[src/rtl/stream_fanout_pkg.sv]
// Shared definitions for the stream_fanout_page block: FSM state encoding
// and the layout of a queued token ({e, d}).
package stream_fanout_pkg;

  typedef enum logic {
    ST_DISPATCH = 1'b0,
    ST_BCAST    = 1'b1
  } state_t;

  // Data occupies the low DW bits of a token; the end-of-stream flag sits directly above it.
  localparam int TOK_D_LSB = 0;

  function automatic int tok_e_idx(input int dw);
    return TOK_D_LSB + dw;
  endfunction

endpackage

[src/rtl/stream_fanout_q.sv]
// stream_fanout_q: DEPTH-entry token FIFO (DEPTH a power of two) with
// registered occupancy count. Push is ignored when full, pop when empty.
module stream_fanout_q
  import stream_fanout_pkg::*;
#(
  parameter int W     = 10,
  parameter int DEPTH = 4
) (
  input  logic                   clock,
  input  logic                   reset,
  input  logic                   i_push,
  input  logic [W-1:0]           i_data,
  input  logic                   i_pop,
  output logic [W-1:0]           o_head,
  output logic                   o_full,
  output logic                   o_empty,
  output logic [$clog2(DEPTH):0] o_count
);

  localparam int AW = $clog2(DEPTH);
  localparam int CW = AW + 1;

  logic [W-1:0]  r_mem [DEPTH];
  logic [AW-1:0] r_wr;
  logic [AW-1:0] r_rd;
  logic [CW-1:0] r_count;
  logic          w_do_push;
  logic          w_do_pop;

  assign o_full    = (r_count == CW'(DEPTH));
  assign o_empty   = (r_count == '0);
  assign o_count   = r_count;
  assign o_head    = r_mem[r_rd];
  assign w_do_push = i_push && !o_full;
  assign w_do_pop  = i_pop && !o_empty;

  // Storage array: written on push, never reset (only the pointers matter).
  always_ff @(posedge clock) begin
    if (w_do_push) r_mem[r_wr] <= i_data;
  end

  // Pointers and occupancy; a simultaneous push and pop leaves the count unchanged.
  always_ff @(posedge clock) begin
    if (!reset) begin
      r_wr    <= '0;
      r_rd    <= '0;
      r_count <= '0;
    end else begin
      if (w_do_push) r_wr <= r_wr + 1'b1;
      if (w_do_pop)  r_rd <= r_rd + 1'b1;
      case ({w_do_push, w_do_pop})
        2'b10:   r_count <= r_count + 1'b1;
        2'b01:   r_count <= r_count - 1'b1;
        default: r_count <= r_count;
      endcase
    end
  end

endmodule

[src/rtl/stream_fanout_page.sv]
// stream_fanout_page: single input token stream fanned out round-robin to
// NCH output channels through per-channel one-entry register slices.
// End-of-stream tokens are broadcast to every channel before the pointer
// restarts at channel 0.
// Optional build macro STREAM_FANOUT_LEVEL_EN adds the q_level output
// (registered FIFO occupancy).
module stream_fanout_page
  import stream_fanout_pkg::*;
#(
  parameter int DW    = 9,
  parameter int NCH   = 8,
  parameter int DEPTH = 4
) (
  input  logic              clock,
  input  logic              reset,
  input  logic [DW-1:0]     in_d,
  input  logic              in_e,
  input  logic              in_v,
  output logic              in_b,
  output logic [NCH*DW-1:0] out_d,
  output logic [NCH-1:0]    out_e,
  output logic [NCH-1:0]    out_v,
  input  logic [NCH-1:0]    out_b
`ifdef STREAM_FANOUT_LEVEL_EN
  ,
  output logic [$clog2(DEPTH):0] q_level
`endif
);

  localparam int CW    = $clog2(DEPTH) + 1;
  localparam int PW    = (NCH > 1) ? $clog2(NCH) : 1;
  localparam int TW    = DW + 1;
  localparam int E_IDX = tok_e_idx(DW);

  logic [TW-1:0]  w_tok_in;
  logic [TW-1:0]  w_head;
  logic           w_push;
  logic           w_pop;
  logic           w_full;
  logic           w_empty;
  logic [CW-1:0]  w_count;
  logic           w_head_e;
  logic [DW-1:0]  w_head_d;
  logic [NCH-1:0] w_loadable;
  logic [NCH-1:0] w_load;
  logic           w_load_e;
  logic [PW-1:0]  w_ptr_nxt;

  state_t         r_state;
  logic [PW-1:0]  r_ptr;
  logic [NCH-1:0] r_done;
  logic [NCH-1:0] r_v;
  logic [NCH-1:0] r_e;
  logic [NCH*DW-1:0] r_d;

  // Back-pressure is forced high during reset so nothing is accepted.
  assign in_b   = !reset || (w_count == CW'(DEPTH));
  assign w_push = in_v && reset && !w_full;

  // Pack the incoming token as {e, d}.
  always_comb begin
    w_tok_in                     = '0;
    w_tok_in[E_IDX]              = in_e;
    w_tok_in[TOK_D_LSB +: DW]    = in_d;
  end

  stream_fanout_q #(
    .W     (TW),
    .DEPTH (DEPTH)
  ) u_q (
    .clock   (clock),
    .reset   (reset),
    .i_push  (w_push),
    .i_data  (w_tok_in),
    .i_pop   (w_pop),
    .o_head  (w_head),
    .o_full  (w_full),
    .o_empty (w_empty),
    .o_count (w_count)
  );

`ifdef STREAM_FANOUT_LEVEL_EN
  assign q_level = w_count;
`endif

  assign w_head_e   = w_head[E_IDX];
  assign w_head_d   = w_head[TOK_D_LSB +: DW];
  assign w_loadable = ~r_v | ~out_b;
  assign w_ptr_nxt  = (r_ptr == PW'(NCH - 1)) ? '0 : r_ptr + 1'b1;

  // Decide which slices load this cycle and whether the FIFO head retires.
  always_comb begin
    w_load   = '0;
    w_pop    = 1'b0;
    w_load_e = 1'b0;
    case (r_state)
      ST_DISPATCH: begin
        if (!w_empty && !w_head_e && w_loadable[r_ptr]) begin
          w_load[r_ptr] = 1'b1;
          w_pop         = 1'b1;
        end
      end
      ST_BCAST: begin
        w_load   = w_loadable & ~r_done;
        w_load_e = 1'b1;
        // Retire the EOS in the same cycle the last channel takes its copy.
        w_pop    = &(r_done | w_load);
      end
      default: begin
        w_load = '0;
      end
    endcase
  end

  // Dispatch/broadcast FSM: round-robin pointer and broadcast done-mask.
  always_ff @(posedge clock) begin
    if (!reset) begin
      r_state <= ST_DISPATCH;
      r_ptr   <= '0;
      r_done  <= '0;
    end else begin
      case (r_state)
        ST_DISPATCH: begin
          if (!w_empty && w_head_e) begin
            r_state <= ST_BCAST;
            r_done  <= '0;
          end else if (w_pop) begin
            r_ptr <= w_ptr_nxt;
          end
        end
        ST_BCAST: begin
          if (w_pop) begin
            r_state <= ST_DISPATCH;
            r_ptr   <= '0;
            r_done  <= '0;
          end else begin
            r_done <= r_done | w_load;
          end
        end
        default: r_state <= ST_DISPATCH;
      endcase
    end
  end

  // Output register slices: load from the FIFO head, or empty when the consumer takes the token.
  always_ff @(posedge clock) begin
    if (!reset) begin
      r_v <= '0;
      r_e <= '0;
      r_d <= '0;
    end else begin
      for (int i = 0; i < NCH; i++) begin
        if (w_load[i]) begin
          r_v[i]           <= 1'b1;
          r_e[i]           <= w_load_e;
          r_d[i*DW +: DW]  <= w_head_d;
        end else if (!out_b[i]) begin
          r_v[i] <= 1'b0;
        end
      end
    end
  end

  assign out_v = r_v;
  assign out_e = r_e;
  assign out_d = r_d;

endmodule

[config.mk]
export PLATFORM = ihp-sg13g2
export DESIGN_NAME = stream_fanout_page
export DESIGN_NICKNAME = d
export VERILOG_FILES = /design/src/rtl/stream_fanout_pkg.sv /design/src/rtl/stream_fanout_q.sv /design/src/rtl/stream_fanout_page.sv
export SDC_FILE = /design/constraint.sdc
export NUM_CORES = 1
export LEC_CHECK = 0
export BUFFER_PORTS_ARGS = -buffer_cell sg13g2_buf_2
export CORE_MARGIN = 20
export CORE_UTILIZATION = 40
export CTS_CLUSTER_SIZE = 7
export DETAILED_ROUTE_END_ITERATION = 10
export GPL_TIMING_DRIVEN = 0
export PLACE_DENSITY = 0.65
export SLEW_MARGIN = 30
export SYNTH_ARGS = -nofsm -noshare
export SYNTH_HDL_FRONTEND = slang
export SYNTH_SLANG_ARGS = --single-unit
export TNS_END_PERCENT = 10
[constraint.sdc]
create_clock -name clock -period 1.75 [get_ports clock]
set_input_delay 0.35 -clock clock [delete_from_list [all_inputs] [get_ports clock]]
set_output_delay 0.35 -clock clock [all_outputs]
set_load 0.05 [all_outputs]
==> metrics.txt, run 1 <==
hpwl dp ~20000 um; CTS Sinks ~150; non-filler instance count after layout 936; antenna cells 0; status finished with violations; cell area after synthesis about 0.012 mm2; critical path required time 1980 ps; CP cell instances buf_16 > mux4_1 > or3_2 > nor3_2 > a22oi_1 > buf_2 > buf_4 > buf_8 > a221oi_1; clock-pin slew on the worst setup and hold paths 30 ps; Slew Limit Fails 0; CTS Buf Count 49; crit end category flip-flop; CTS tree built; core area ~0.030 mm2; GPL Wtd Cong 0.4814; routed wire length 25800 um; largest area contributor in the netlist dfrbpq_1; die area ~0.046 mm2; post-route ant nets 0; synth warn 1; die height 214.2 um; Arr. time, crit path 1940 ps; #FFs+latches synth about 150; via/cell ratio 5.377; actual slew at the worst max-slew pin ~440 ps; top-area cell type share of the netlist area around 60%; clk buf depth 3; most numerous cell in the Yosys netlist dfrbpq_1; Starting DRT DRC Count approximately 320; Top Ports 110; Power Density between 700 and 800 mW/mm2; slowest stage cell, crit path mux4_1; Crit Path Max Fanout 8; starting density of the core 41.06%; tap cells 0; Rows 45; Area Overhead vs Synth 34.70%; initial antenna violation count 0; IO Port Bufs between 100 and 150; final setup vio count 0; synthesized area per cell 21.87 um2; # DRC 0; wire length per cell 27.57 um; Worst path max stage delay around 260 ps; Final nets 948; Filler Cell Count between 1500 and 2000; area of the multi-input gates between 0.004 and 0.005 mm2; GR Util All Layers under 10%; critical path class flip-flop to flip-flop; max-cap violations 0; worst hold path type input pin to flip-flop; Rel. slew slack between 80% and 90%; first-pass GRT wire length 37760 um; fmax just under 600 MHz; CTS Root Cell buf_8; worst-case clock skew about 3.9 ps; peak supply drop 30180 uV; htree depth 5; CTS Hold Bufs 0; CP startpoint kind flip-flop; Seq. cell area between 0.007 and 0.008 mm2; Seq/Total Area, Yosys about three fifths; top cells by area, synth dfrbpq_1 (60%), mux2_1 (12%), and2_1 (4.2%), o21ai_1 (4.0%), mux4_1 (3.5%); violated checks max-fanout violations; largest net degree at the start of global routing 17; drt first pass iters 4; pins over their fanout limit 1; post-placement cell count approximately 840; Place WS -622.8 ps; worst hold stages 3; number of global-route vias before repair 5239; Netlist cell types 33; Worst Reg-to-Reg Cells 9; synth cell count leaders dfrbpq_1 (149), mux2_1 (79), and2_1 (56); Final WS setup 35.80 ps; Post-Syn Instances approximately 560; Vias around 5000; Leak between 0.9 and 1 uW; period utilisation layout between 90% and 100%; Min Clock Period, post-route approximately 1700 ps; final hold violation count 0; Worst-Skew Late Latency around 370 ps; global route overflow 0; top_reg_cell synth dfrbpq_1; DIE WIDTH 214.2 um; share of cells above drive strength 1 21.47%
[worst max-delay path, delay by kind of cell (launching register included)]
| kind | cells | cell delay, ps |
|---|---|---|
| compound gates | 2 | 300 |
| flops | 1 | 210 |
| simple gates | 2 | 440 |
| mux | 1 | 260 |
| buf+inv | 4 | 370 |
[where the power goes]
part           switching, uW  internal (uW)  total (uW)
clock                   1210           2730        3930
combinational           1420            965        2380
sequential               218           5400        5620
total                   2840           9090       11900
[sequential cells by signal (all words and copies together), names as in the netlist, named ones only]
name,cells
out_d,72
out_e,8
out_v,8
r_done,8
r_ptr,3
r_state,1
u_q.o_count,3
u_q.r_mem,40
u_q.r_rd,2
u_q.r_wr,2
[layer usage]
| layer | routed length [um] | global-route usage (%) | share of wire [%] | vias to the layer above |
|---|---|---|---|---|
| Metal4 | 627 | 0 | 2.4 | 0 |
| Metal1 | - | - | - | 2698 |
| Metal3 | 11720 | 12.08 | 45 | 77 |
| Metal5 | 0 | 0 | 0 | - |
| Metal2 | 13460 | 18.46 | 52 | 2258 |
[timing repair]
action / in CTS / in global routing
setup buffers: 22 / 14
pin swaps: 4 / 9
resized for setup: 20 / 14
endpoints found under the setup margin: 105 / 72
[kinds of logic after synthesis]
| logic type | synth area share (%) |
|---|---|
| AOI/OAI and AO/OA | 6.860 |
| xor gates and xnor gates | 0.7176 |
| DFF | 60.14 |
| other | 0.05980 |
| buffers and inverters | 4.066 |
| muxes | 15.26 |
| and+or+nand+nor | 12.89 |
[placed cells by master, fill, tap and decap left out, drive strengths merged]
| cell | instances |
|---|---|
| nand2 | 29 |
| nand3 | 40 |
| nand2b | 3 |
| xnor2 | 5 |
| a221oi | 7 |
| nor2b | 2 |
| mux4 | 11 |
| or3 | 2 |
| a22oi | 6 |
| nor2 | 19 |
| nor3 | 6 |
| and3 | 2 |
| buf | 261 |
| inv | 21 |
| o21ai | 54 |
| dfrbpq | 149 |
| nand4 | 3 |
| mux2 | 79 |
| a21o | 1 |
| tiehi | 149 |
| and2 | 56 |
| a21oi | 18 |
| nand3b | 10 |
| or2 | 2 |
| xor2 | 1 |
[metrics by stage]
stage | hold slack (ps) | util (%) | total power [uW] | TNS [ps] | area [um2]
after detailed placement | 282.1 | 48.82 | 7877 | -46910 | 14430
after global routing | 152.0 | 55.31 | 12350 | -202.4 | 16350
after floorplan | 270.3 | - | 7154 | 0 | 13210
final | 179.0 | 55.31 | 11930 | 0 | 16350
after global placement | 276.4 | 48.01 | 7796 | -94.28 | 14190
after CTS | 154.3 | 54.92 | 11920 | 0 | 16230
[layout make-up]
| type | instances | share of cell area, % |
|---|---|---|
| repair buffers | 174 | 9.822 |
| plain buffers | 38 | 2.408 |
| inverters | 10 | 0.3330 |
| tie cells | 149 | 6.615 |
| clock buffers | 49 | 9.201 |
| clock inverters | 11 | 0.3663 |
| flip-flops and latches | 149 | 44.66 |
| multi-input cells | 356 | 26.59 |
[worst paths after layout]
check / start / endpoint / slack [ps]
worst max-delay path: flip-flop / out_e[1] / 40
worst min register to register: out_d[13] / out_d[13] / 290
worst min-delay path: out_b[0] / out_v[0] / 180
worst max register to register: flip-flop / out_e[1] / 40
No activity file was read; power rests on OpenSTA's default activity.
==> run 2, diff against run 1 <==
--- a/config.mk
+++ b/config.mk
@@ -12,6 +12,7 @@
 export DETAILED_ROUTE_END_ITERATION = 10
 export GPL_TIMING_DRIVEN = 0
 export PLACE_DENSITY = 0.65
+export RECOVER_POWER = 100
 export SLEW_MARGIN = 30
 export SYNTH_ARGS = -nofsm -noshare
 export SYNTH_HDL_FRONTEND = slang
==> run 2 against run 1 <==
  * The flow still finishes with violations (max-fanout violations)
  * Combinational power is 4% lower
  * Critical path depth did not move
  * Count of clock-buffer cells in the layout stayed put
  * Global-route usage unchanged
  * Die area did not move
  * Largest cell class unchanged
  * Total power fell by 0.98%
  * Fmax is 1.4% higher
  * Via count up 0.46%
  * Setup slack improved by 23 ps
  * Hold slack barely moved
  * Clock skew increased by 0.95 ps
  * Critical endpoint unchanged
  * Non-clock buffer count did not move
==> metrics.txt, run 2 (synthesis gave the netlist of run 1 again) <==
status finished with violations; violated checks max-fanout violations; area post-placement 0.01443 mm2 (unchanged); WP buf/inv 4 (unchanged); fmax 591.4 MHz (+1.4%); peak supply drop 30170 uV (about the same); Leak 0.9329 uW (about the same); wire length per cell 27.46 um (-0.39%); hpwl dp 19510 um (unchanged); htree depth 5 (unchanged); die height 214.2 um (unchanged); CP cell instances buf_16 > mux4_1 > or3_2 > nor3_2 > a22oi_1 > buf_1 > buf_4 > buf_8 > a221oi_1; actual slew at the worst max-slew pin 437.5 ps (-1.423 ps); share of cells above drive strength 1 11.32% (-10 points); Filler Cell Count 1642 (+1.9%); R2R Path End out_e[1]; Sw Pwr 2823 uW (-0.65%); non-filler instance count after layout 936 (unchanged); clock share of power 33.3% (+0.3 points); post-route ant nets 0 (unchanged); crit end category flip-flop; CTS Root Cell buf_8; worst-case clock skew 4.827 ps (+0.9464 ps); pins over their fanout limit 1 (unchanged); tap cells 0 (unchanged); via/cell ratio 5.402 (+0.46%); critical path class flip-flop to flip-flop; antenna cells 0 (unchanged); core area 0.02956 mm2 (unchanged); number of global-route vias before repair 5239 (unchanged); period utilisation layout 96.62% (-1.3 points); post-placement cell count 844 (unchanged); clock-pin slew on the worst setup and hold paths 30 ps (about the same); Arr. time, crit path 1920 ps (-20 ps); Final Cell Area 0.01616 mm2 (-1.2%); GR Util All Layers 7.465% (unchanged); sequential share of power 47.5% (+0.4 points); Vias 5056 (+0.46%); max-cap violations 0 (unchanged); DIE WIDTH 214.2 um (unchanged); Crit Path Max Fanout 8 (unchanged); Top Ports 110 (unchanged); die area 0.04588 mm2 (unchanged); Rel. slew slack 82.55% (about the same); combinational share of power 19.3% (-0.7 points); most common cell after layout, fill and taps aside buf_1; clk buf depth 3 (unchanged); largest net degree at the start of global routing 17 (unchanged); starting density of the core 41.06% (unchanged); Seq. cell area 0.007301 mm2 (unchanged); Starting DRT DRC Count 308 (-2.2%); Rows 45 (unchanged); initial antenna violation count 0 (unchanged); final setup vio count 0 (unchanged); Worst path depth 9 (unchanged); switching share of power 23.89% (+0.080 points); first-pass GRT wire length 37760 um (unchanged); CTS Sinks 149 (unchanged); Worst path max stage delay 260 ps (about the same); area of the multi-input gates 0.004342 mm2 (-0.13%); most frequent cells in the layout buf_1 (161), tiehi (149), dfrbpq_1 (148), mux2_1 (79), and2_1 (56); Power Density 731.3 mW/mm2 (+0.19%); CP Capture Point out_e[1]; slowest stage cell, crit path mux4_1; cell family with most CP delay simple AND/OR/NAND/NOR gates; CTS tree built; worst hold path type input pin to flip-flop; CTS Buf Count 49 (unchanged); max reg flops 72 (unchanged); # DRC 0 (unchanged); routed wire length 25700 um (-0.39%); Worst Reg-to-Reg Cells 9 (unchanged); CP startpoint kind flip-flop; critical path required time 1980 ps (about the same); P_int 8992 uW (-1.1%); global route overflow 0 (unchanged); Min Clock Period, post-route 1691 ps (-23.28 ps); final hold violation count 0 (unchanged); Slew Limit Fails 0 (unchanged); IO Port Bufs 108 (unchanged); Area Overhead vs Synth 33.13%; Worst-Skew Late Latency 370 ps (about the same); GPL Wtd Cong 0.4814 (unchanged); drt first pass iters 4 (unchanged); Final nets 948 (unchanged); R2R setup slack 60 ps (+20 ps)
## run 2: cell types whose count changed in the layout (fill, tap and decap cells not counted)
cell	change
a21oi_1	+1
a21oi_2	-1
buf_1	+94
buf_2	-93
buf_8	-1
## run 2: worst min-delay path by stage
stage	startpoint	endpoint	slack, ps	cells past startpoint
floorplan	r_done[7]	r_done[7]	270	2
global placement	out_d[28]	out_d[28]	280	2
detailed placement	out_d[13]	out_d[13]	280	2
CTS	out_b[0]	out_v[0]	150	3
global route	out_b[0]	out_v[0]	150	3
finish	out_b[0]	out_v[0]	180	3
## run 2: power by group through the flow
stage | Combinational (uW) | Sequential, uW | Clock [uW]
finish | 2280 | 5610 | 3930
global route | 2450 | 5660 | 4140
CTS | 2320 | 5630 | 3970
detailed placement | 2220 | 5660 | 0
global placement | 2150 | 5650 | 0
floorplan | 1020 | 6130 | 0
## run 2: stage by stage
step	setup slack, ps	hold slack (ps)	utilization [%]	setup TNS, ps	power [uW]
2_1_floorplan	266.2	270.3	-	0	7154
3_3_place_gp	-42.97	276.4	48.01	-94.28	7796
3_5_place_dp	-622.8	282.1	48.82	-46910	7877
4_1_cts	2.920	154.3	54.92	0	11920
5_1_grt	-48.89	152.0	54.67	-796.7	12240
6_report	59.08	178.7	54.67	0	11820
## run 2: layer usage
| layer | up-vias | global-route usage, % | routed length (um) |
|---|---|---|---|
| Metal2 | 2280 | 18.46 | 13500 |
| Metal4 | 0 | 0 | 519 |
| Metal1 | 2700 | - | - |
| Metal3 | 76 | 12.08 | 11680 |
| Metal5 | - | 0 | 0 |
## run 2: timing repair
action | CTS | global route
hold buffers | 0 | 0
setup buffers | 22 | 14
endpoints found under the setup margin | 105 | 72
gates cloned | 0 | 0
gates resized for setup | 20 | 14
pin swaps | 4 | 9
## run 2: cell type report
class	instances	area share, %
Sequential cell	149	45.19
Timing Repair Buffer	174	8.928
Multi-Input combinational cell	356	26.87
Clock buffer	49	9.309
Buffer	38	2.302
Inverter	10	0.3369
Clock inverter	11	0.3706
Tie cell	149	6.693
## run 2: worst reg2reg max path: cells and delay by family (launching register included)
family,cells,stage delay (ps)
flip-flops,1,210
AND/OR/NAND/NOR,2,430
multiplexers,1,260
buffers and inverters,4,370
AO/OA/AOI/OAI,2,290
==> run 3, diff against run 2 <==
--- a/config.mk
+++ b/config.mk
@@ -11,10 +11,11 @@
 export CTS_CLUSTER_SIZE = 7
 export DETAILED_ROUTE_END_ITERATION = 10
 export GPL_TIMING_DRIVEN = 0
-export PLACE_DENSITY = 0.65
+export PLACE_DENSITY = 0.64
 export RECOVER_POWER = 100
 export SLEW_MARGIN = 30
 export SYNTH_ARGS = -nofsm -noshare
 export SYNTH_HDL_FRONTEND = slang
+export SYNTH_HIERARCHICAL = 1
 export SYNTH_SLANG_ARGS = --single-unit
 export TNS_END_PERCENT = 10
==> run 3 against run 2 <==
  * The run still ends with max-fanout violations unresolved
  * Combinational power decreased by 59%
  * Flip-flop and latch count did not move
  * Final cell count rose by 8.9%
  * Setup slack improved by 2.6 ps
  * Via count grew 7.9%
  * Sequential share of layout area shrank 2.4 points
  * Clock skew is 3.0 ps higher
  * Design area up 5.6%
  * Utilization decreased by 1.3 points
  * Fmax grew 0.15%
  * Total power decreased by 16%
  * Critical path type unchanged
  * Largest power group unchanged
==> metrics.txt, run 3 <==
status finished with violations; violated checks max-fanout violations; first-pass GRT wire length 42060 um (+11%); post-route ant nets 0 (unchanged); fmax 592.3 MHz (+0.15%); via/cell ratio 5.352 (-0.91%); clk buf depth 3 (unchanged); RSZ-0062 raised after global routing true; tap cells 0 (unchanged); Rel. slew slack 83.08% (+0.53 points); antenna cells 0 (unchanged); worst hold path type input pin to flip-flop; fin util 53.34% (-1.3 points); worst-case clock skew 7.876 ps (+3.049 ps); cell area after synthesis 0.01303 mm2 (+7.4%); CTS Buf Count 49 (unchanged); CTS Root Cell buf_8; Crit Path Max Fanout 5 (-3); largest net degree at the start of global routing 17 (unchanged); CP startpoint kind flip-flop; actual slew at the worst max-slew pin 424.3 ps (-13.25 ps); CTS tree built; clock-pin slew on the worst setup and hold paths 30 ps (about the same); initial antenna violation count 0 (unchanged); max-cap violations 0 (unchanged); top-area cell type share of the netlist area 56.02% (-4.1 points); die height 220.5 um (+2.9%); Seq/Total Area, Yosys 56.02% (-4.1 points); most numerous cell in the Yosys netlist dfrbpq_1; Final WS setup 61.64 ps (+2.561 ps); synthesized area per cell 20.08 um2 (-8.2%); hold_ws 193.4 ps (+14.71 ps); routed wire length 28160 um (+9.6%); GR Util All Layers 7.825% (+0.36 points); max reg flops 72 (unchanged); largest area contributor in the netlist dfrbpq_1; #FFs+latches synth 149 (unchanged); pins over their fanout limit 1 (unchanged); # DRC 0 (unchanged); peak supply drop 16020 uV (-47%); CP Capture Point r_ptr[1]; Netlist cell types 39 (+18%); R2R Path End r_ptr[1]; most frequent cells in the layout dfrbpq_1 (149), tiehi (149), buf_1 (143), mux2_1 (66), a21oi_1 (62); DIE WIDTH 220.5 um (+2.9%); R2R setup slack 60 ps (about the same); hpwl dp 21330 um (+9.3%); global route overflow 0 (unchanged); crit end category flip-flop; synth cell count leaders dfrbpq_1 (149), mux2_1 (66), a21oi_1 (62); Leak 1.034 uW (+11%); Power Density 583.8 mW/mm2 (-20%); top cells by area, synth dfrbpq_1 (56%), mux2_1 (9.2%), a21oi_1 (4.3%), and2_1 (4.0%), nand2_1 (3.2%); Final Cell Area 0.01706 mm2 (+5.6%); final setup vio count 0 (unchanged); Filler Cell Count 1791 (+9.1%); Place WS -625.5 ps (-2.768 ps); area post-placement 0.01538 mm2 (+6.6%); Post-Syn Instances 649 (+17%); final hold violation count 0 (unchanged); GPL Wtd Cong 0.4966 (+3.2%); Area Overhead vs Synth 30.91%; htree depth 5 (unchanged); share of cells above drive strength 1 14.43% (+3.1 points); Vias 5454 (+7.9%); Slew Limit Fails 0 (unchanged); number of global-route vias before repair 5789 (+10%); Min Clock Period, post-route 1688 ps (-2.561 ps); top_reg_cell synth dfrbpq_1; Rows 47 (+4.4%); starting density of the core 40.75% (-0.31 points); Final nets 1031 (+8.8%); drt first pass iters 4 (unchanged); critical path required time 2000 ps (+20 ps); Worst Reg-to-Reg Cells 12 (+3); period utilisation layout 96.48% (-0.15 points); core area 0.03198 mm2 (+8.2%); Arr. time, crit path 1940 ps (+20 ps); Worst-Skew Late Latency 370 ps (about the same); wire length per cell 27.63 um (+0.63%); CTS Sinks 149 (unchanged); Starting DRT DRC Count 232 (-25%); synth warn 4 (+3); Top Ports 110 (unchanged); critical path class flip-flop to flip-flop; IO Port Bufs 109 (+0.93%); die area 0.04862 mm2 (+6.0%)
run 3: cell types whose count changed after synthesis, sizes merged, moves of 8 or more:
cell,change
buf,+13
nand3,-31
nand2,+30
nand2b,+35
nor2,+8
a21oi,+45
o21ai,-20
run 3: layout make-up:
class	count	area (um2)	area share, %
clock buffer	49	1504	8.817
multi-input combinational	435	5068	29.71
sequential	149	7299	42.79
buffer	51	642.3	3.765
clock inverter	11	59.88	0.3510
inverter	11	59.88	0.3510
tie	149	1081	6.339
timing repair buffer	164	1344	7.881
run 3: cell families (layout without fill, tap and decap cells):
family	count (synthesis)	count (layout)	share of synthesized area (%)
DFF	149	149	56.02
xor gates and xnor gates	5	5	0.5569
other	2	149	0.1114
AOI/OAI and AO/OA	105	105	7.616
buffers and inverters	63	286	5.180
and+or+nand+nor	237	237	16.43
muxes	88	88	14.09
run 3: worst min-delay path by stage:
stage / start / to / slack, ps / cells past startpoint
final: in_d[4] / u_q/r_mem[1][4] / 190 / 2
after global routing: in_d[5] / u_q/r_mem[2][5] / 170 / 2
after CTS: in_d[5] / u_q/r_mem[1][5] / 170 / 2
after detailed placement: out_d[48] / out_d[48] / 300 / 2
after global placement: out_d[49] / out_d[49] / 290 / 2
after floorplan: r_done[6] / r_done[6] / 280 / 2
run 3: timing repair:
| item | in CTS | in global routing |
|---|---|---|
| endpoints found under the setup margin | 81 | 92 |
| setup buffers | 12 | 4 |
| hold buffers | 0 | 0 |
| pin swaps | 7 | 5 |
| resized for setup | 21 | 24 |
run 3: critical path: stages (launching register included):
cell,delay [ps]
dfrbpq_1,180
buf_8,80
mux4_1,300
or3_1,200
a221oi_1,160
buf_1,120
buf_1,60
buf_1,70
buf_1,70
buf_1,60
buf_2,80
nor4_2,40
a21o_1,130
run 3: per-stage QoR:
stage | setup TNS, ps | power, uW | std cells
2_1_floorplan | 0 | 5756 | 796
3_3_place_gp | -11610 | 6023 | 905
3_5_place_dp | -26760 | 6059 | 946
4_1_cts | -32.83 | 10010 | 1017
5_1_grt | -26.12 | 10270 | 1019
6_report | 0 | 9959 | 1019
run 3: report_power, final:
group	internal, uW	switching (uW)	total [uW]
logic	405	536	941
registers	4990	99.2	5090
clock network	2730	1200	3930
run 3: layer usage:
metal   vias to the layer above  track usage, %  routed length, um
Metal3                       65           12.77              12900
Metal4                        0               0                391
Metal5                        -               0                  0
Metal2                     2452           19.23              14860
Metal1                     2937               -                  -
